This run uses the ASAP7 PDK with modified .lib files. The gates' delay, capacitance and power values were changed, so the results differ from those of the original ASAP7. The other PDK files (.lef, .gds, wire RC) are unchanged.

### src/rtl/wb_sram_bridge.sv
// Wishbone B4 classic slave bridging the management SoC to port 0 (RW) of a
// single-port SRAM macro. Decodes a base-address window and runs one SRAM
// access per bus transaction. Returns a single-cycle ack.
// All outputs come straight from flops.
module wb_sram_bridge #(
    parameter logic [31:0] BASE_ADDR  = 32'h3000_0000,
    parameter int          ADDR_WIDTH = 9,
    parameter int          DATA_WIDTH = 32,
    parameter int          NUM_WMASKS = 4
) (
    input  logic                  wb_clk_i,
    input  logic                  wb_rst_i,
    input  logic                  wbs_cyc_i,
    input  logic                  wbs_stb_i,
    input  logic                  wbs_we_i,
    input  logic [NUM_WMASKS-1:0] wbs_sel_i,
    input  logic [31:0]           wbs_adr_i,
    input  logic [DATA_WIDTH-1:0] wbs_dat_i,
    output logic                  wbs_ack_o,
    output logic [DATA_WIDTH-1:0] wbs_dat_o,
    output logic                  sram_csb0,
    output logic                  sram_web0,
    output logic [NUM_WMASKS-1:0] sram_wmask0,
    output logic [ADDR_WIDTH-1:0] sram_addr0,
    output logic [DATA_WIDTH-1:0] sram_din0,
    input  logic [DATA_WIDTH-1:0] sram_dout0
);

    typedef enum logic [1:0] {
        IDLE   = 2'd0,
        ACCESS = 2'd1,
        RDWAIT = 2'd2,
        ACK    = 2'd3
    } state_t;

    state_t                  state_reg, state_next;
    logic                    ack_reg, ack_next;
    logic [DATA_WIDTH-1:0]   dat_o_reg, dat_o_next;
    logic                    csb_reg, csb_next;
    logic                    web_reg, web_next;
    logic [NUM_WMASKS-1:0]   wmask_reg, wmask_next;
    logic [ADDR_WIDTH-1:0]   addr_reg, addr_next;
    logic [DATA_WIDTH-1:0]   din_reg, din_next;

    logic                    hit;
    logic [NUM_WMASKS-1:0]   req_wmask;

    // Byte offset bits never reach the word-addressed SRAM.
    logic unused_byte_offset;
    assign unused_byte_offset = ^wbs_adr_i[1:0];

    // Window decode: only the bits above the word index must match the base.
    assign hit = wbs_cyc_i & wbs_stb_i &
                 (wbs_adr_i[31:ADDR_WIDTH+2] == BASE_ADDR[31:ADDR_WIDTH+2]);

    // Per-lane write mask: reads must never present a nonzero mask.
    generate
        for (genvar gi = 0; gi < NUM_WMASKS; gi++) begin : g_lane_mask
            assign req_wmask[gi] = wbs_we_i & wbs_sel_i[gi];
        end
    endgenerate

    // State and output registers; reset forces the idle bus/SRAM values.
    always_ff @(posedge wb_clk_i) begin
        if (wb_rst_i) begin
            state_reg <= IDLE;
            ack_reg   <= 1'b0;
            dat_o_reg <= '0;
            csb_reg   <= 1'b1;
            web_reg   <= 1'b1;
            wmask_reg <= '0;
            addr_reg  <= '0;
            din_reg   <= '0;
        end else begin
            state_reg <= state_next;
            ack_reg   <= ack_next;
            dat_o_reg <= dat_o_next;
            csb_reg   <= csb_next;
            web_reg   <= web_next;
            wmask_reg <= wmask_next;
            addr_reg  <= addr_next;
            din_reg   <= din_next;
        end
    end

    // Next-state logic: requests are only sampled in IDLE, so a strobe held
    // through the ack cycle cannot launch a second access.
    always_comb begin
        state_next = state_reg;
        case (state_reg)
            IDLE:    if (hit) state_next = ACCESS;
            ACCESS:  state_next = web_reg ? RDWAIT : ACK;
            RDWAIT:  state_next = ACK;
            ACK:     state_next = IDLE;
            default: state_next = IDLE;
        endcase
    end

    // Next-output logic: chip select is low for exactly the one cycle that
    // leads into the SRAM capture edge; address/data simply hold afterwards.
    always_comb begin
        ack_next   = 1'b0;
        dat_o_next = dat_o_reg;
        csb_next   = 1'b1;
        web_next   = 1'b1;
        wmask_next = '0;
        addr_next  = addr_reg;
        din_next   = din_reg;
        case (state_reg)
            IDLE: begin
                if (hit) begin
                    csb_next   = 1'b0;
                    web_next   = ~wbs_we_i;
                    wmask_next = req_wmask;
                    addr_next  = wbs_adr_i[ADDR_WIDTH+1:2];
                    din_next   = wbs_dat_i;
                end
            end
            ACCESS: begin
                // web_reg still reflects the access the SRAM is capturing now.
                ack_next = ~web_reg;
            end
            RDWAIT: begin
                // Read data was launched on the falling edge after capture.
                ack_next   = 1'b1;
                dat_o_next = sram_dout0;
            end
            default: begin
                ack_next = 1'b0;
            end
        endcase
    end

    assign wbs_ack_o   = ack_reg;
    assign wbs_dat_o   = dat_o_reg;
    assign sram_csb0   = csb_reg;
    assign sram_web0   = web_reg;
    assign sram_wmask0 = wmask_reg;
    assign sram_addr0  = addr_reg;
    assign sram_din0   = din_reg;

endmodule

### config.mk
export PLATFORM = asap7
export DESIGN_NAME = wb_sram_bridge
export DESIGN_NICKNAME = d
export VERILOG_FILES = /design/src/rtl/wb_sram_bridge.sv
export SDC_FILE = /design/constraint.sdc
export NUM_CORES = 1
export LEC_CHECK = 0
export ABC_AREA = 1
export BUFFER_PORTS_ARGS = -buffer_cell BUFx2_ASAP7_75t_R
export CELL_PAD_IN_SITES_DETAIL_PLACEMENT = 0
export CELL_PAD_IN_SITES_GLOBAL_PLACEMENT = 1
export CORE_MARGIN = 1.5
export CORE_UTILIZATION = 35
export CORNER = TC
export CTS_BUF_LIST = BUFx8_ASAP7_75t_R
export DETAILED_ROUTE_END_ITERATION = 6
export PLACE_DENSITY_LB_ADDON = 0.1
export SLEW_MARGIN = 10
export SYNTH_ARGS = -nofsm -noshare
export SYNTH_HDL_FRONTEND = slang
export SYNTH_SLANG_ARGS = --single-unit
export TC_NLDM_LIB_FILES = /design/modified/asap7sc7p5t_AO_RVT_TT_nldm_211120.lib /design/modified/asap7sc7p5t_INVBUF_RVT_TT_nldm_220122.lib /design/modified/asap7sc7p5t_OA_RVT_TT_nldm_211120.lib /design/modified/asap7sc7p5t_SIMPLE_RVT_TT_nldm_211120.lib /design/modified/asap7sc7p5t_SEQ_RVT_TT_nldm_220123.lib
### constraint.sdc
# times in ps, capacitances in fF
create_clock -name wb_clk_i -period 280 [get_ports wb_clk_i]
set_input_delay 84 -clock wb_clk_i [delete_from_list [all_inputs] [get_ports wb_clk_i]]
set_output_delay 84 -clock wb_clk_i [all_outputs]
set_load 1 [all_outputs]
### asap7_excerpts/config.mk
# Some lines of asap7/config.mk
# The design's config.mk overrides what is set with ?=.
export DONT_USE_CELLS          = *x1p*_ASAP7* *xp*_ASAP7*
export DONT_USE_CELLS          += SDF* ICG*
export IO_PLACER_H             ?= M4
export IO_PLACER_V             ?= M5
export MIN_ROUTING_LAYER       ?= M2
export MIN_CLK_ROUTING_LAYER   ?= M4
export MAX_ROUTING_LAYER       ?= M7
### asap7_excerpts/tech.lef
# Some lines of asap7/lef/asap7_tech_1x_201209.lef
LAYER M1
  TYPE ROUTING ;
  DIRECTION VERTICAL ;
  PITCH 0.036 ;
  WIDTH 0.018 ;
END M1
LAYER M2
  TYPE ROUTING ;
  DIRECTION HORIZONTAL ;
  WIDTH 0.018 ;
  PITCH 0.045 0.036 ;
END M2
LAYER M3
  TYPE ROUTING ;
  DIRECTION VERTICAL ;
  PITCH 0.036 ;
  WIDTH 0.018 ;
END M3
LAYER M4
  TYPE ROUTING ;
  DIRECTION HORIZONTAL ;
  PITCH 0.048 ;
  WIDTH 0.024 ;
END M4
LAYER M5
  TYPE ROUTING ;
  DIRECTION VERTICAL ;
  PITCH 0.048 ;
  WIDTH 0.024 ;
END M5
LAYER M6
  TYPE ROUTING ;
  DIRECTION HORIZONTAL ;
  PITCH 0.064 ;
  WIDTH 0.032 ;
END M6
LAYER M7
  TYPE ROUTING ;
  DIRECTION VERTICAL ;
  PITCH 0.064 ;
  WIDTH 0.032 ;
  TYPE ROUTING ;
  DIRECTION VERTICAL ;
END M7
# Some lines of asap7/lef/asap7sc7p5t_28_R_1x_220121a.lef
SITE asap7sc7p5t
  CLASS CORE ;
  SIZE 0.054 BY 0.270 ;
END asap7sc7p5t
### asap7_excerpts/setRC.tcl
# Some lines of asap7/setRC.tcl
# Resistance in kohm and capacitance in fF, per um of wire. Final timing uses extracted values instead.
set_layer_rc -layer M2 -resistance 4.62311E-02 -capacitance 1.84542E-01
set_layer_rc -layer M3 -resistance 3.63251E-02 -capacitance 1.53955E-01
set_layer_rc -layer M4 -resistance 2.03083E-02 -capacitance 1.89434E-01
set_layer_rc -layer M5 -resistance 1.93005E-02 -capacitance 1.71593E-01
set_layer_rc -layer M6 -resistance 1.18619E-02 -capacitance 1.76146E-01
set_layer_rc -layer M7 -resistance 1.25311E-02 -capacitance 1.47030E-01
set_wire_rc -signal -resistance 3.23151E-02 -capacitance 1.73323E-01
set_wire_rc -clock -resistance 5.13971E-02 -capacitance 1.44549E-01
### asap7_excerpts/modified/cells.lib
/* modified .lib: these are not the original PDK's values */
/* Excerpt of the modified library that the flow read. Cells: for some kinds of gate, the type with
   the most total area after synthesis of run 1. Some cells of the worst setup path after layout of
   run 1 are included. Delay tables are given for some arcs of that path, cut to the rows and
   columns near its slews and loads. Further tables are examples, with their first few index points
   only. Units and nominal conditions, the same in each file, are given once. Everything else is
   left out. */
/* /design/modified/asap7sc7p5t_AO_RVT_TT_nldm_211120.lib (modified) */
library (asap7sc7p5t_AO_RVT_TT_nldm_211120) {
  delay_model : table_lookup;
  capacitive_load_unit (1,ff);
  leakage_power_unit : "1pW";
  time_unit : "1ps";
  voltage_unit : "1V";
  input_threshold_pct_fall : 50;
  input_threshold_pct_rise : 50;
  nom_voltage : 0.7;
  output_threshold_pct_fall : 50;
  output_threshold_pct_rise : 50;
  slew_lower_threshold_pct_fall : 10;
  slew_lower_threshold_pct_rise : 10;
  slew_upper_threshold_pct_fall : 90;
  slew_upper_threshold_pct_rise : 90;
  lu_table_template (delay_template_7x7_x1) {
    variable_1 : input_net_transition;
    variable_2 : total_output_net_capacitance;
  }
  cell (AOI211x1_ASAP7_75t_R) {
    area : 0.17496;
    leakage_power () {
      value : 61.1109;
    }
    pin (Y) {
      direction : output;
      function : "(!A1 * !B * !C) + (!A2 * !B * !C)";
      timing () {
        related_pin : "A1";
        timing_sense : negative_unate;
        timing_type : combinational;
        cell_rise (delay_template_7x7_x1) {
          index_1 ("5, 10");
          index_2 ("0.72, 1.44");
          values ( \
            "16.7392, 22.0266", \
            "18.381, 23.6826" \
          );
        }
      }
    }
    pin (A1) {
      direction : input;
      capacitance : 0.648868;
    }
    pin (A2) {
      direction : input;
      capacitance : 0.714996;
    }
    pin (B) {
      direction : input;
      capacitance : 0.695731;
    }
    pin (C) {
      direction : input;
      capacitance : 0.76171;
    }
  }
}
/* /design/modified/asap7sc7p5t_INVBUF_RVT_TT_nldm_220122.lib (modified) */
library (asap7sc7p5t_INVBUF_RVT_TT_nldm_211120) {
  lu_table_template (delay_template_7x7_x1) {
    variable_1 : input_net_transition;
    variable_2 : total_output_net_capacitance;
  }
  cell (BUFx2_ASAP7_75t_R) {
    area : 0.0729;
    pin (Y) {
      direction : output;
      function : "A";
      timing () {
        related_pin : "A";
        timing_sense : positive_unate;
        timing_type : combinational;
        cell_rise (delay_template_7x7_x1) {
          index_1 ("10, 20, 40");
          index_2 ("1.44, 2.88");
          values ( \
            "27.8392, 32.6683", \
            "32.6453, 37.507", \
            "40.6148, 45.6288" \
          );
        }
      }
    }
    pin (A) {
      direction : input;
      capacitance : 0.496879;
    }
  }
  cell (BUFx6f_ASAP7_75t_R) {
    area : 0.1458;
    leakage_power () {
      value : 212.821;
    }
    pin (Y) {
      direction : output;
      function : "A";
    }
    pin (A) {
      direction : input;
      capacitance : 1.11867;
    }
  }
  cell (INVx1_ASAP7_75t_R) {
    area : 0.04374;
    leakage_power () {
      value : 42.4618;
    }
    pin (Y) {
      direction : output;
      function : "!A";
      timing () {
        related_pin : "A";
        timing_sense : negative_unate;
        timing_type : combinational;
        cell_rise (delay_template_7x7_x1) {
          index_1 ("10, 20, 40");
          index_2 ("0.72, 1.44, 2.88");
          values ( \
            "10.4392, 13.9391, 20.7755", \
            "13.9118, 18.3223, 25.3975", \
            "18.8279, 24.8383, 33.8833" \
          );
        }
      }
    }
    pin (A) {
      direction : input;
      capacitance : 0.545537;
    }
  }
}
/* /design/modified/asap7sc7p5t_OA_RVT_TT_nldm_211120.lib (modified) */
library (asap7sc7p5t_OA_RVT_TT_nldm_211120) {
  lu_table_template (delay_template_7x7_x1) {
    variable_1 : input_net_transition;
    variable_2 : total_output_net_capacitance;
  }
  power_lut_template (power_template_7x7_x1) {
    variable_1 : input_transition_time;
    variable_2 : total_output_net_capacitance;
  }
  cell (OA21x2_ASAP7_75t_R) {
    area : 0.10206;
    leakage_power () {
      value : 131.588;
    }
    pin (Y) {
      direction : output;
      function : "(A1 * B) + (A2 * B)";
      timing () {
        related_pin : "A1";
        timing_sense : positive_unate;
        timing_type : combinational;
        cell_rise (delay_template_7x7_x1) {
          index_1 ("5, 10, 20");
          index_2 ("1.44, 2.88");
          values ( \
            "22.0866, 25.9483", \
            "23.6792, 27.5382", \
            "27.1454, 30.9459" \
          );
        }
      }
      internal_power () {
        related_pin : "B";
        when : "(!A1 * A2)";
        rise_power (power_template_7x7_x1) {
          index_1 ("5, 10, 20");
          index_2 ("1.44, 2.88, 5.76");
          values ( \
            "0.18193, 0.190722, 0.199641", \
            "0.178051, 0.186578, 0.195726", \
            "0.173668, 0.177616, 0.187551" \
          );
        }
      }
    }
    pin (A1) {
      direction : input;
      capacitance : 0.515856;
    }
    pin (A2) {
      direction : input;
      capacitance : 0.543949;
    }
    pin (B) {
      direction : input;
      capacitance : 0.532568;
    }
  }
}
/* /design/modified/asap7sc7p5t_SIMPLE_RVT_TT_nldm_211120.lib (modified) */
library (asap7sc7p5t_SIMPLE_RVT_TT_nldm_211120) {
  lu_table_template (delay_template_7x7_x1) {
    variable_1 : input_net_transition;
    variable_2 : total_output_net_capacitance;
  }
  power_lut_template (power_template_7x7_x1) {
    variable_1 : input_transition_time;
    variable_2 : total_output_net_capacitance;
  }
  cell (AND3x1_ASAP7_75t_R) {
    area : 0.08748;
    leakage_power () {
      value : 77.5852;
    }
    pin (Y) {
      direction : output;
      function : "(A * B * C)";
      timing () {
        related_pin : "A";
        timing_sense : positive_unate;
        timing_type : combinational;
        cell_rise (delay_template_7x7_x1) {
          index_1 ("5, 10");
          index_2 ("0.72, 1.44");
          values ( \
            "17.7416, 20.8053", \
            "18.7912, 21.8932" \
          );
        }
      }
    }
    pin (A) {
      direction : input;
      capacitance : 0.389238;
    }
    pin (B) {
      direction : input;
      capacitance : 0.36499;
    }
    pin (C) {
      direction : input;
      capacitance : 0.364511;
    }
  }
  cell (NAND3x1_ASAP7_75t_R) {
    area : 0.16038;
    leakage_power () {
      value : 92.4189;
    }
    pin (Y) {
      direction : output;
      function : "(!A) + (!B) + (!C)";
      timing () {
        related_pin : "A";
        timing_sense : negative_unate;
        timing_type : combinational;
        cell_rise (delay_template_7x7_x1) {
          index_1 ("5, 10");
          index_2 ("0.72, 1.44, 2.88");
          values ( \
            "8.5533, 11.3626, 16.6014", \
            "9.9953, 12.8206, 18.0737" \
          );
        }
      }
      internal_power () {
        related_pin : "C";
        rise_power (power_template_7x7_x1) {
          index_1 ("5, 10");
          index_2 ("0.72, 1.44, 2.88");
          values ( \
            "0.756259, 0.756185, 0.755487", \
            "0.741955, 0.745522, 0.746963" \
          );
        }
      }
    }
    pin (A) {
      direction : input;
      capacitance : 0.996057;
    }
    pin (B) {
      direction : input;
      capacitance : 0.970454;
    }
    pin (C) {
      direction : input;
      capacitance : 0.93016;
    }
  }
  cell (NOR2x1_ASAP7_75t_R) {
    area : 0.08748;
    leakage_power () {
      value : 41.0314;
    }
    pin (Y) {
      direction : output;
      function : "(!A * !B)";
      timing () {
        related_pin : "A";
        timing_sense : negative_unate;
        timing_type : combinational;
        cell_rise (delay_template_7x7_x1) {
          index_1 ("5, 10");
          index_2 ("0.72, 1.44, 2.88");
          values ( \
            "11.0154, 14.3454, 20.9054", \
            "12.8, 16.1562, 22.7504" \
          );
        }
      }
    }
    pin (A) {
      direction : input;
      capacitance : 0.690938;
    }
    pin (B) {
      direction : input;
      capacitance : 0.701854;
    }
  }
}
/* /design/modified/asap7sc7p5t_SEQ_RVT_TT_nldm_220123.lib (modified) */
library (asap7sc7p5t_SEQ_RVT_TT_nldm_220123) {
  lu_table_template (delay_template_7x7) {
    variable_1 : input_net_transition;
    variable_2 : total_output_net_capacitance;
  }
  power_lut_template (passive_power_template_7x1) {
    variable_1 : input_transition_time;
  }
  cell (DFFHQNx1_ASAP7_75t_R) {
    area : 0.2916;
    leakage_power () {
      value : 151.626;
    }
    pin (QN) {
      direction : output;
      function : "IQN";
      timing () {
        related_pin : "CLK";
        timing_sense : non_unate;
        timing_type : rising_edge;
        cell_fall (delay_template_7x7) {
          index_1 ("20, 40, 80");
          index_2 ("1.44, 2.88");
          values ( \
            "52.8574, 60.7566", \
            "58.2055, 66.103", \
            "65.5551, 73.457" \
          );
        }
      }
    }
    pin (CLK) {
      direction : input;
      capacitance : 0.32282;
      internal_power () {
        when : "(!D * !QN)";
        fall_power (passive_power_template_7x1) {
          index_1 ("5, 10");
          values ( \
            "0.780418, 0.775751" \
          );
        }
      }
    }
    pin (D) {
      direction : input;
      capacitance : 0.379999;
    }
    ff (IQN,IQNN) {
      clocked_on : "CLK";
      next_state : "!D";
    }
  }
}
Results with the modified .lib:
**Yosys cells after proc, flatten, opt, wreduce, memory -nomap -nowiden**

Index checks and enable logic that the tools add are counted.

- Bits in registers: 82
- Output and inout bits: 80

- Eq/ne operators: 5
- Multiplexer cells: 5
- Bitwise logic cells: 10
- Reduce and logical (&&, ||, !) cells: 4

Operator list:

| operator | count |
|---|---|
| $eq A21 B19 Y1 const B | 1 |
| $pmux W2 S4 | 1 |
| $and A1 B1 Y1 | 6 |
| $eq A2 B2 Y1 const B | 2 |
| $not A1 Y1 | 4 |
| $reduce_or A3 Y1 | 1 |
| $eq A2 B1 Y1 const B | 1 |
| $logic_not A2 Y1 | 1 |
| $mux W1 | 2 |
| $mux W2 | 1 |
| $ne A2 B2 Y1 const B | 1 |
| $pmux W1 S2 | 1 |
| $reduce_and A2 Y1 | 1 |
| $reduce_or A2 Y1 | 1 |

**Logic depth before layout (Yosys ltp)**

Gate-level depths: netlist of run 1.

- Word-level depth: 4
- Mapped depth: 10
- Gate-level depth less buffers: 7

**Least setup slack after synthesis of run 1**

No wires, ideal clock.

- Path type: input to register
- From: input port wbs_adr_i[29]
- To: register addr_reg[2], in the netlist sram_addr0[2]
- Data required time: 265.1 ps
- Stages on the path: 10
- Library setup time: 14.9 ps
- Arrival: 260.3 ps
- Path slack: 4.7 ps
- Cells stage by stage: INVx2 -> NOR2x1 -> NAND2x1 -> NOR2x1 -> AND3x2 -> BUFx12f -> BUFx12f -> NAND3x1 -> AND3x1 -> BUFx6f

- Cells in the longest elaborated chain, start to end: 3

Ends and longest elaborated chain:

| what | RTL line | RTL |
|---|---|---|
| from (decl) | 17 | `input logic [31:0] wbs_adr_i,` |
| $eq A21 B19 Y1 | 54 | `(wbs_adr_i[31:ADDR_WIDTH+2] == BASE_ADDR[31:ADDR_WIDTH+2]);` |
| $and A1 B1 Y1 | 53 | `assign hit = wbs_cyc_i & wbs_stb_i &` |
| $reduce_and A2 Y1 (no source line) | - |  |
| to (signal assigned) | 81 | `addr_reg <= addr_next;` |
| to (decl) | 42 | `logic [ADDR_WIDTH-1:0] addr_reg, addr_next;` |

No other way between the ends.
A chain may end at the register's enable or synchronous reset.

**Worst setup path in the final report of run 1**

- From: register din_reg[0], in the netlist sram_din0[0]
- To: output port sram_din0[0]

RTL lines:

| what | RTL line | RTL |
|---|---|---|
| from (decl) | 43 | `logic [DATA_WIDTH-1:0] din_reg, din_next;` |
| from (signal assigned) | 82 | `din_reg <= din_next;` |
| to (decl) | 25 | `output logic [DATA_WIDTH-1:0] sram_din0,` |

No word-level cell between the ends.

**Use of the excerpt's cells after synthesis of run 1**

Cells by type:

| cell type | count | area (sq um) |
|---|---|---|
| DFFHQNx1 | 82 | 23.911 |
| NAND3x1 | 44 | 7.057 |
| OA21x2 | 66 | 6.736 |
| INVx1 | 125 | 5.468 |
| BUFx6f | 33 | 4.811 |
| AND3x1 | 43 | 3.762 |
| BUFx2 | 29 | 2.114 |
| NOR2x1 | 15 | 1.312 |
| AOI211x1 | 1 | 0.175 |
| types not in the excerpt (9) | 72 | 8.296 |
| all cells | 510 | 63.642 |

**Cell delays on the worst setup path of the routed design of run 1**

Loads are pin plus wire capacitance. Wire resistance can move a delay away from a plain table lookup.

- Path type: register to output
- Launch clock arrival: 79.5 ps

Arcs:

| cell type | arc | edges | wire delay to the input (ps) | input slew (ps) | output load (fF) | arc delay (ps) | arrival at the output (ps) |
|---|---|---|---|---|---|---|---|
| DFFHQNx1 | CLK->QN | rise->fall | 0.0 | 21.8 | 2.01 | 56.4 | 135.9 |
| INVx1 | A->Y | fall->rise | 0.1 | 28.1 | 0.76 | 16.2 | 152.2 |
| BUFx2 | A->Y | rise->rise | 0.1 | 17.5 | 1.45 | 31.4 | 183.7 |

- Arrival: 183.8 ps
- Data required time: 196.0 ps
- Path slack: 12.2 ps

Results with the modified .lib:
==> qor.txt, run 1 <==
status: finished clean
Final Hold Viols: 0
Worst Tran Pin Value: 115 ps
setup TNS: 0 ps
sequential share of the synthesized area: 0.376
Finished Core Util: 0.423
Worst EP required: 196 ps
GRT Residual Overflow: 0
count leader, synth: INVx1
synth unique cells: 18
Final Max Slew Viols: 0
final instance area: 75.3 sq um
PD cells: 12,300 nW/um^2
CTS sink count: 82
Yosys top cell area share: 0.376
# IOs: 185
# Max-Cap Violations: 0
Mapped Nets: 615
number of global-route vias before repair: 4,209
Mapped Avg Cell Area: 0.125 sq um
gpl congestion: 0.523
overall routed net length: 1460 um
Initial Util: 0.358
post-DR vias/cell: 5.76
first-pass GRT wire length: 2180 um
Die Y: 16.5 um
synthesis-stage register bit count: 82
H-tree level count: 3
Yosys Warn Count: 1
CP max stage cell: DFFHQNx1
CP arrival: 184 ps
Cell Area, Synth: 63.6 sq um
all-layer global routing usage: 0.0645
Top FF cell, synth: DFFHQNx1
Final period util: 0.957
most common library cells after synthesis: 125 x INVx1, 82 x DFFHQNx1, 66 x OA21x2
Layout Skew: 3.19 ps
Hold Path Class: in2reg
Period minus WS final: 268 ps
full die area: 272 sq um
Max Buffers Root-to-Sink: 2
clock latency on the worst-skew pair: 80 ps
total core area: 178 sq um
Hold Buf Count CTS: 0
worst vdd ir: 3320 uV
Post-synth ARST share: 0
FILL cells: 990
CTS tree: built
multi-input combinational cell area: 25.0 sq um
Critical Path End Type: output pin
Final nets: 752
Cell Chain, Critical Path: INVx1 -> BUFx2
Root Buffer: BUFx8
max_slew headroom: 0.641
area grow syn2layout: 18.3%
endpoints failing setup: 0
class of the most critical setup path: reg2out
CTS Buf Count: 9
cells after synthesis: 510
Detailed Routing Iterations Pass 1: 4
Port Buffers: 182
CP startpoint kind: flop
HPWL Detailed: 1140 um
die width: 16.5 um
Crit Path Max Fanout: 2
area leader, netlist: DFFHQNx1
routed via count: 4,321
Leak: 51.4 nW
slowest stage delay, CP: 56 ps
FP Rows: 49
pre-CTS setup slack: -5.33 ps
RSZ-0062 raised after global routing: false
Final ANT Viol Nets: 0
total inserted antenna cells: 0
post-route setup slack: 12.2 ps
share of layout cells above drive strength 1: 0.448
largest net degree at the start of global routing: 33
wire per inst: 1.95 um
FMAX: 3730 MHz
DRC viols: 0
DRT iter0 DRCs: 67
FF+latch area: 23.9 sq um
top area cells in the synthesized netlist: DFFHQNx1 38%, NAND3x1 11%, OA21x2 11%
Clock Pin Slew Worst Setup and Hold Paths: 24 ps
Placed Instance Area: 73.1 sq um
-- layout by cell type, fill, tap and decap left out, drive strengths merged --
cell / Yosys / final
AND2: 2 / 2
AND3: 44 / 44
AND4: 4 / 4
AOI211: 1 / 1
BUF: 77 / 212
DFFHQN: 82 / 82
INV: 128 / 135
NAND2: 6 / 6
NAND3: 44 / 44
NOR2: 15 / 15
OA21: 66 / 66
OAI21: 41 / 41
-- worst max-delay path: cells and delay by family, from the launching register on --
family                 cells  cell delay, ps
buffers and inverters      2              48
flip-flops                 1              56
-- metal layers --
layer | part of all wire | GRT usage | routed length (um)
M7 | 0 | 0 | 0
M6 | 0 | 0 | 0
M5 | 0.11 | 0.0420 | 159
M4 | 0.10 | 0.0296 | 152
M3 | 0.40 | 0.111 | 587
M2 | 0.38 | 0.138 | 562
-- cells by family after synthesis --
family	share of synthesized area
AND/OR/NAND/NOR	0.210
buffers and inverters	0.231
AO/OA/AOI/OAI	0.184
flip-flops	0.376
-- path summary, 6_finish.rpt --
path	start	endpoint	cells past startpoint	slack [ps]
setup reg to reg	state_reg[1]$_SDFFE_PP0P_	sram_addr0[8]$_SDFFE_PP0P_	5	48
setup / recovery	sram_din0[0]$_SDFFE_PP0P_	sram_din0[0]	2	12
hold / removal	wbs_sel_i[1]	sram_wmask0[1]$_SDFF_PP0_	2	22
hold reg to reg	sram_din0[19]$_SDFFE_PP0P_	sram_din0[19]$_SDFFE_PP0P_	2	58
-- final cells by class --
cell class | count | area share
sequential | 82 | 0.317
timing repair buffer | 203 | 0.209
inverter | 128 | 0.0751
multi-input combinational | 223 | 0.332
clock inverter | 7 | 0.00716
clock buffer | 9 | 0.0209
tap | 98 | 0.0379
-- through the flow --
step | cells | power (W) | hold slack, ps
floorplan | 510 | 0.000615 | 62.3
global placement | 733 | 0.000672 | 58.2
detailed placement | 733 | 0.000672 | 58.3
CTS | 749 | 0.000934 | 18.6
global route | 750 | 0.000953 | 16.4
finish | 750 | 0.000927 | 21.6
-- timing repair --
item / CTS / global route
setup endpoints to repair: 0 / 1
gates resized for setup: 0 / 0
setup buffers: 0 / 1
-- power by group --
group          internal [W]  total, W  leakage, nW  switching [W]
registers          0.000499  0.000502         11.9     0.00000335
logic             0.0000814  0.000148         38.0      0.0000669
clock network      0.000167  0.000277         1.61       0.000110
total              0.000747  0.000927         51.4       0.000180
No activity file was read; power rests on OpenSTA's default activity.
==> run 2: changes to the inputs <==
CELL_PAD_IN_SITES_GLOBAL_PLACEMENT = 2   (was 1)
CORE_UTILIZATION = 28   (was 35)
CTS_CLUSTER_DIAMETER = 40   (was unset)
Results with the modified .lib:
==> run 2 against run 1 <==
  * Utilization shrank 8.2 points
  * Clock skew grew 0.090 ps
  * Via count grew 0.90%
  * Fmax shrank 0.31%
  * Worst setup slack lost 0.84 ps
  * Total power shrank 0.33%
  * Count of clock-buffer cells in the layout is the same
  * Register-to-register slack lost 5 ps
  * Global-route usage shrank 0.63 points
  * Combinational power is essentially flat
  * Largest cell class unchanged
==> qor.txt, run 2 (synthesis results as in run 1) <==
Crit. Startpoint: sram_din0[15]$_SDFFE_PP0P_ (was sram_din0[0]$_SDFFE_PP0P_)
all-layer global routing usage: 0.0582 (was 0.0645)
HPWL Detailed: 1220 um (was 1140 um)
Detailed Routing Iterations Pass 1: 3 (was 4)
switching power: 0.000178 W (was 0.000180 W)
Crit path max-delay family: flip-flops (unchanged)
hold slack: 24.1 ps (was 21.6 ps)
Final period util: 0.960 (was 0.957)
post-DR vias/cell: 5.68 (was 5.76)
area grow syn2layout: 19.5% (was 18.3%)
slowest stage delay, CP: 56 ps (about the same)
CP arrival: 185 ps (was 184 ps)
CP max stage cell: DFFHQNx1 (unchanged)
class of the most critical setup path: reg2out (unchanged)
total inserted antenna cells: 0 (unchanged)
number of global-route vias before repair: 4,410 (was 4,209)
full die area: 327 sq um (was 272 sq um)
M3 routed WL: 633 um (was 587 um)
most common cell after layout, fill and taps aside: BUFx2 (unchanged)
Clk pwr share: 0.295 (was 0.299)
CTS tree: built (unchanged)
M2 WL: 626 um (was 562 um)
Non-Filler Instances: 768 (was 750)
worst reg2reg path startpoint: state_reg[1]$_SDFFE_PP0P_ (unchanged)
FP Rows: 55 (was 49)
Root Buffer: BUFx8 (unchanged)
first-pass GRT wire length: 2360 um (was 2180 um)
Period minus WS final: 269 ps (was 268 ps)
CP Buf/Inv Count: 2 (unchanged)
Final ANT Viol Nets: 0 (unchanged)
GRT Residual Overflow: 0 (unchanged)
endpoints failing setup: 0 (unchanged)
Initial Util: 0.285 (was 0.358)
FILL cells: 1,167 (was 990)
Clock Pin Slew Worst Setup and Hold Paths: 22 ps (was 24 ps)
Final Power: 0.000924 W (was 0.000927 W)
CTS Buf Count: 9 (unchanged)
Finished Core Util: 0.341 (was 0.423)
FF+latch area: 23.9 sq um (unchanged)
Critical Path End Type: output pin (unchanged)
placed cells: 747 (was 733)
max_slew headroom: 0.539 (was 0.641)
Comb power frac: 0.162 (was 0.160)
wire per inst: 2.04 um (was 1.95 um)
wire length on M4: 143 um (was 152 um)
multi-input combinational cell area: 25.0 sq um (unchanged)
Final nets: 758 (was 752)
overall routed net length: 1560 um (was 1460 um)
min-delay src: wbs_sel_i[2] (was wbs_sel_i[1])
status: finished clean (unchanged)
Crit Path Max Fanout: 2 (unchanged)
CTS sink count: 82 (unchanged)
die width: 18.1 um (was 16.5 um)
# Max-Cap Violations: 0 (unchanged)
PD cells: 12,100 nW/um^2 (was 12,300 nW/um^2)
Layout Skew: 3.28 ps (was 3.19 ps)
CP startpoint kind: flop (unchanged)
commonest non-fill, non-tap cells in the layout: 182 x BUFx2, 125 x INVx1, 82 x DFFHQNx1 (was 182 x BUFx2, 124 x INVx1, 82 x DFFHQNx1)
DRT iter0 DRCs: 63 (was 67)
Final Max Slew Viols: 0 (unchanged)
Seq pwr share: 0.543 (was 0.541)
total core area: 223 sq um (was 178 sq um)
Worst Tran Pin Value: 147 ps (was 115 ps)
# IOs: 185 (unchanged)
DRC viols: 0 (unchanged)
Max Buffers Root-to-Sink: 2 (unchanged)
Internal: 0.000746 W (was 0.000747 W)
share of layout cells above drive strength 1: 0.451 (was 0.448)
gpl congestion: 0.513 (was 0.523)
H-tree level count: 3 (unchanged)
Cell Chain, Critical Path: INVx1 -> BUFx2 (unchanged)
worst vdd ir: 2610 uV (was 3320 uV)
Leak: 51.8 nW (was 51.4 nW)
routed via count: 4,360 (was 4,321)
switch share: 0.192 (was 0.194)
RSZ-0062 raised after global routing: false (unchanged)
Hold Buf Count CTS: 0 (unchanged)
Final Hold Viols: 0 (unchanged)
Hold Path Class: in2reg (unchanged)
Die Y: 18.1 um (was 16.5 um)
Port Buffers: 182 (unchanged)
Worst EP required: 196 ps (about the same)
clock latency on the worst-skew pair: 79 ps (was 80 ps)
largest net degree at the start of global routing: 43 (was 33)
FMAX: 3720 MHz (was 3730 MHz)
==> run 2: changes by cell type in the layout (fill, tap and decap cells not counted), sizes merged <==
| cell | change |
|---|---|
| BUF | +6 |
==> run 2: cell type report <==
type,instances,share of cell area
Clock buffer,9,0.0207
Clock inverter,7,0.00632
Inverter,128,0.0744
Multi-Input combinational cell,223,0.329
Sequential cell,82,0.314
Tap cell,110,0.0422
Timing Repair Buffer,209,0.213
==> run 2: routing by layer <==
metal / vias to the layer above / share of wire / track usage
M1: 1819 / - / -
M5: 2 / 0.10 / 0.0365
M4: 135 / 0.091 / 0.0258
M2: 2147 / 0.40 / 0.125
M3: 257 / 0.40 / 0.102
M6: 0 / 0 / 0
M7: - / 0 / 0
==> run 2: what timing repair did <==
action | 4_1_cts | 5_1_grt
setup buffers | 0 | 5
endpoints found under the setup margin | 0 | 5
gates resized for setup | 0 | 0
==> run 2: path summary, 6_finish.rpt <==
check / end / slack (ps) / cells after the start
min reg2reg: sram_addr0[3]$_SDFFE_PP0P_ / 58 / 2
min: sram_wmask0[2]$_SDFF_PP0_ / 24 / 2
max reg2reg: sram_din0[22]$_SDFFE_PP0P_ / 43 / 5
max: sram_din0[15] / 11 / 2
==> run 2: power groups by stage <==
stage               registers (W)  clock network, W   logic, W
detailed placement       0.000523                 0   0.000152
global route             0.000502          0.000291   0.000158
CTS                      0.000502          0.000281   0.000153
finish                   0.000502          0.000272   0.000149
global placement         0.000523                 0   0.000152
floorplan                0.000522                 0  0.0000929
==> run 2: stage by stage <==
| step | area, sq um | setup WS [ps] | TNS, ps |
|---|---|---|---|
| after floorplan | 63.6 | 4.73 | 0 |
| after global placement | 73.6 | -1.29 | -5.75 |
| after detailed placement | 73.6 | -4.54 | -22.3 |
| after CTS | 75.6 | 1.38 | 0 |
| after global routing | 76.1 | 1.39 | 0 |
| final | 76.1 | 11.3 | 0 |
==> run 3: changes to the inputs <==
--- a/constraint.sdc
+++ b/constraint.sdc
@@ -4,2 +4,2 @@
 set_output_delay 84 -clock wb_clk_i [all_outputs]
-set_load 1 [all_outputs]
+set_load 2 [all_outputs]
Results with the modified .lib:
==> run 3 against run 2 <==
  * Design area grew 1.7%
  * Clock power is essentially flat
  * Global-route usage about the same
  * Register-to-register slack about the same
  * Sequential share of layout area down 0.52 points
  * Wire length up 0.51%
  * Critical path depth unchanged
  * Fmax down 0.26%
  * Die area unchanged
==> qor.txt, run 3 (synthesis results as in run 1) <==
switch share: 0.196 (was 0.192)
# Max-Cap Violations: 0 (unchanged)
CP arrival: 185 ps (about the same)
share of layout cells above drive strength 1: 0.463 (was 0.451)
overall routed net length: 1570 um (was 1560 um)
# IOs: 185 (unchanged)
total core area: 223 sq um (unchanged)
first-pass GRT wire length: 2370 um (was 2360 um)
die width: 18.1 um (unchanged)
full die area: 327 sq um (unchanged)
DRT iter0 DRCs: 64 (was 63)
FP Rows: 55 (unchanged)
number of global-route vias before repair: 4,421 (was 4,410)
Root Buffer: BUFx8 (unchanged)
DRC viols: 0 (unchanged)
CTS sink count: 82 (unchanged)
PD cells: 12,000 nW/um^2 (was 12,100 nW/um^2)
endpoints failing setup: 0 (unchanged)
FILL cells: 1,174 (was 1,167)
Final Power: 0.000928 W (was 0.000924 W)
status: finished clean (unchanged)
Period minus WS final: 269 ps (about the same)
max_slew headroom: 0.533 (was 0.539)
clock latency on the worst-skew pair: 79 ps (about the same)
Seq pwr share: 0.541 (was 0.543)
HPWL Detailed: 1220 um (unchanged)
wire per inst: 2.01 um (was 2.04 um)
commonest non-fill, non-tap cells in the layout: 179 x BUFx2, 125 x INVx1, 82 x DFFHQNx1 (was 182 x BUFx2, 125 x INVx1, 82 x DFFHQNx1)
FMAX: 3710 MHz (was 3720 MHz)
Final ANT Viol Nets: 0 (unchanged)
area grow syn2layout: 21.5% (was 19.5%)
Placed Instance Area: 73.6 sq um (unchanged)
all-layer global routing usage: 0.0582 (about the same)
Detailed Routing Iterations Pass 1: 3 (unchanged)
Initial Util: 0.285 (unchanged)
post-DR vias/cell: 5.63 (was 5.68)
switching power: 0.000182 W (was 0.000178 W)
CP startpoint kind: flop (unchanged)
Worst Tran Pin Value: 149 ps (was 147 ps)
GRT Residual Overflow: 0 (unchanged)
gpl congestion: 0.513 (unchanged)
largest net degree at the start of global routing: 43 (unchanged)
Layout Skew: 3.25 ps (was 3.28 ps)
Final nets: 772 (was 758)
total inserted antenna cells: 0 (unchanged)
min-delay src: wbs_sel_i[2] (unchanged)
Internal: 0.000746 W (about the same)
final instance area: 77.3 sq um (was 76.1 sq um)
Hold Path Class: in2reg (unchanged)
Critical Path End Type: output pin (unchanged)
Worst EP required: 196 ps (about the same)
Crit Path Max Fanout: 2 (unchanged)
Die Y: 18.1 um (unchanged)
Clk pwr share: 0.293 (was 0.295)
RSZ-0062 raised after global routing: false (unchanged)
class of the most critical setup path: reg2out (unchanged)
Final period util: 0.962 (was 0.960)
Leak: 53.4 nW (was 51.8 nW)
Clock Pin Slew Worst Setup and Hold Paths: 22 ps (about the same)
worst reg2reg path startpoint: state_reg[1]$_SDFFE_PP0P_ (unchanged)
Max Buffers Root-to-Sink: 2 (unchanged)
Comb power frac: 0.166 (was 0.162)
worst vdd ir: 2630 uV (was 2610 uV)
Final Max Slew Viols: 0 (unchanged)
most common cell after layout, fill and taps aside: BUFx2 (unchanged)
H-tree level count: 3 (unchanged)
Hold Buf Count CTS: 0 (unchanged)
Crit. Startpoint: sram_din0[18]$_SDFFE_PP0P_ (was sram_din0[15]$_SDFFE_PP0P_)
routed via count: 4,405 (was 4,360)
Final Hold Viols: 0 (unchanged)
Port Buffers: 182 (unchanged)
CTS tree: built (unchanged)
CTS Buf Count: 9 (unchanged)
==> run 3: per-stage QoR <==
stage | utilization | worst slack, ps | setup TNS (ps) | std cells | hold slack, ps
2_1_floorplan | - | 4.73 | 0 | 510 | 62.3
3_3_place_gp | 0.330 | -1.29 | -5.75 | 747 | 58.2
3_5_place_dp | 0.330 | -4.54 | -22.3 | 747 | 58.4
4_1_cts | 0.340 | 1.45 | 0 | 764 | 20.2
5_1_grt | 0.347 | 0.0582 | 0 | 782 | 18.4
6_report | 0.347 | 10.6 | 0 | 782 | 24.1
==> run 3: power groups by stage <==
stage               sequential, W  combinational [W]  clock [W]
floorplan                0.000522          0.0000973          0
global route             0.000502           0.000163   0.000292
detailed placement       0.000523           0.000157          0
global placement         0.000523           0.000156          0
finish                   0.000502           0.000154   0.000272
CTS                      0.000502           0.000157   0.000281
==> run 3: worst paths after layout <==
kind | end | slack, ps | depth (start not counted)
max | sram_din0[18] | 11 | 2
min | sram_wmask0[2]$_SDFF_PP0_ | 24 | 2
max reg2reg | sram_din0[22]$_SDFFE_PP0P_ | 43 | 5
min reg2reg | sram_din0[19]$_SDFFE_PP0P_ | 58 | 2
==> run 3: timing repair <==
action / in CTS / in global routing
pin swaps: 0 / 0
setup endpoints to repair: 1 / 20
gates resized for setup: 0 / 3
setup buffers: 1 / 18
==> run 3: layout make-up <==
class	instances	area, sq um	area share
clock buffer	9	1.57	0.0204
clock inverter	7	0.481	0.00622
timing repair buffer	223	17.5	0.226
tap	110	3.21	0.0415
sequential	82	23.9	0.309
inverter	128	5.66	0.0731
multi-input combinational	223	25.0	0.324
==> run 3: critical path, cell delays in order (launching register included) <==
cell and delay [ps]:
DFFHQNx1 57, INVx1 16, BUFx2 33
==> run 3: routing by layer <==
metal,GRT usage,wire (um)
M7,0,0
M6,0,0
M5,0.0365,158
M4,0.0258,145
M3,0.102,636
M2,0.125,630
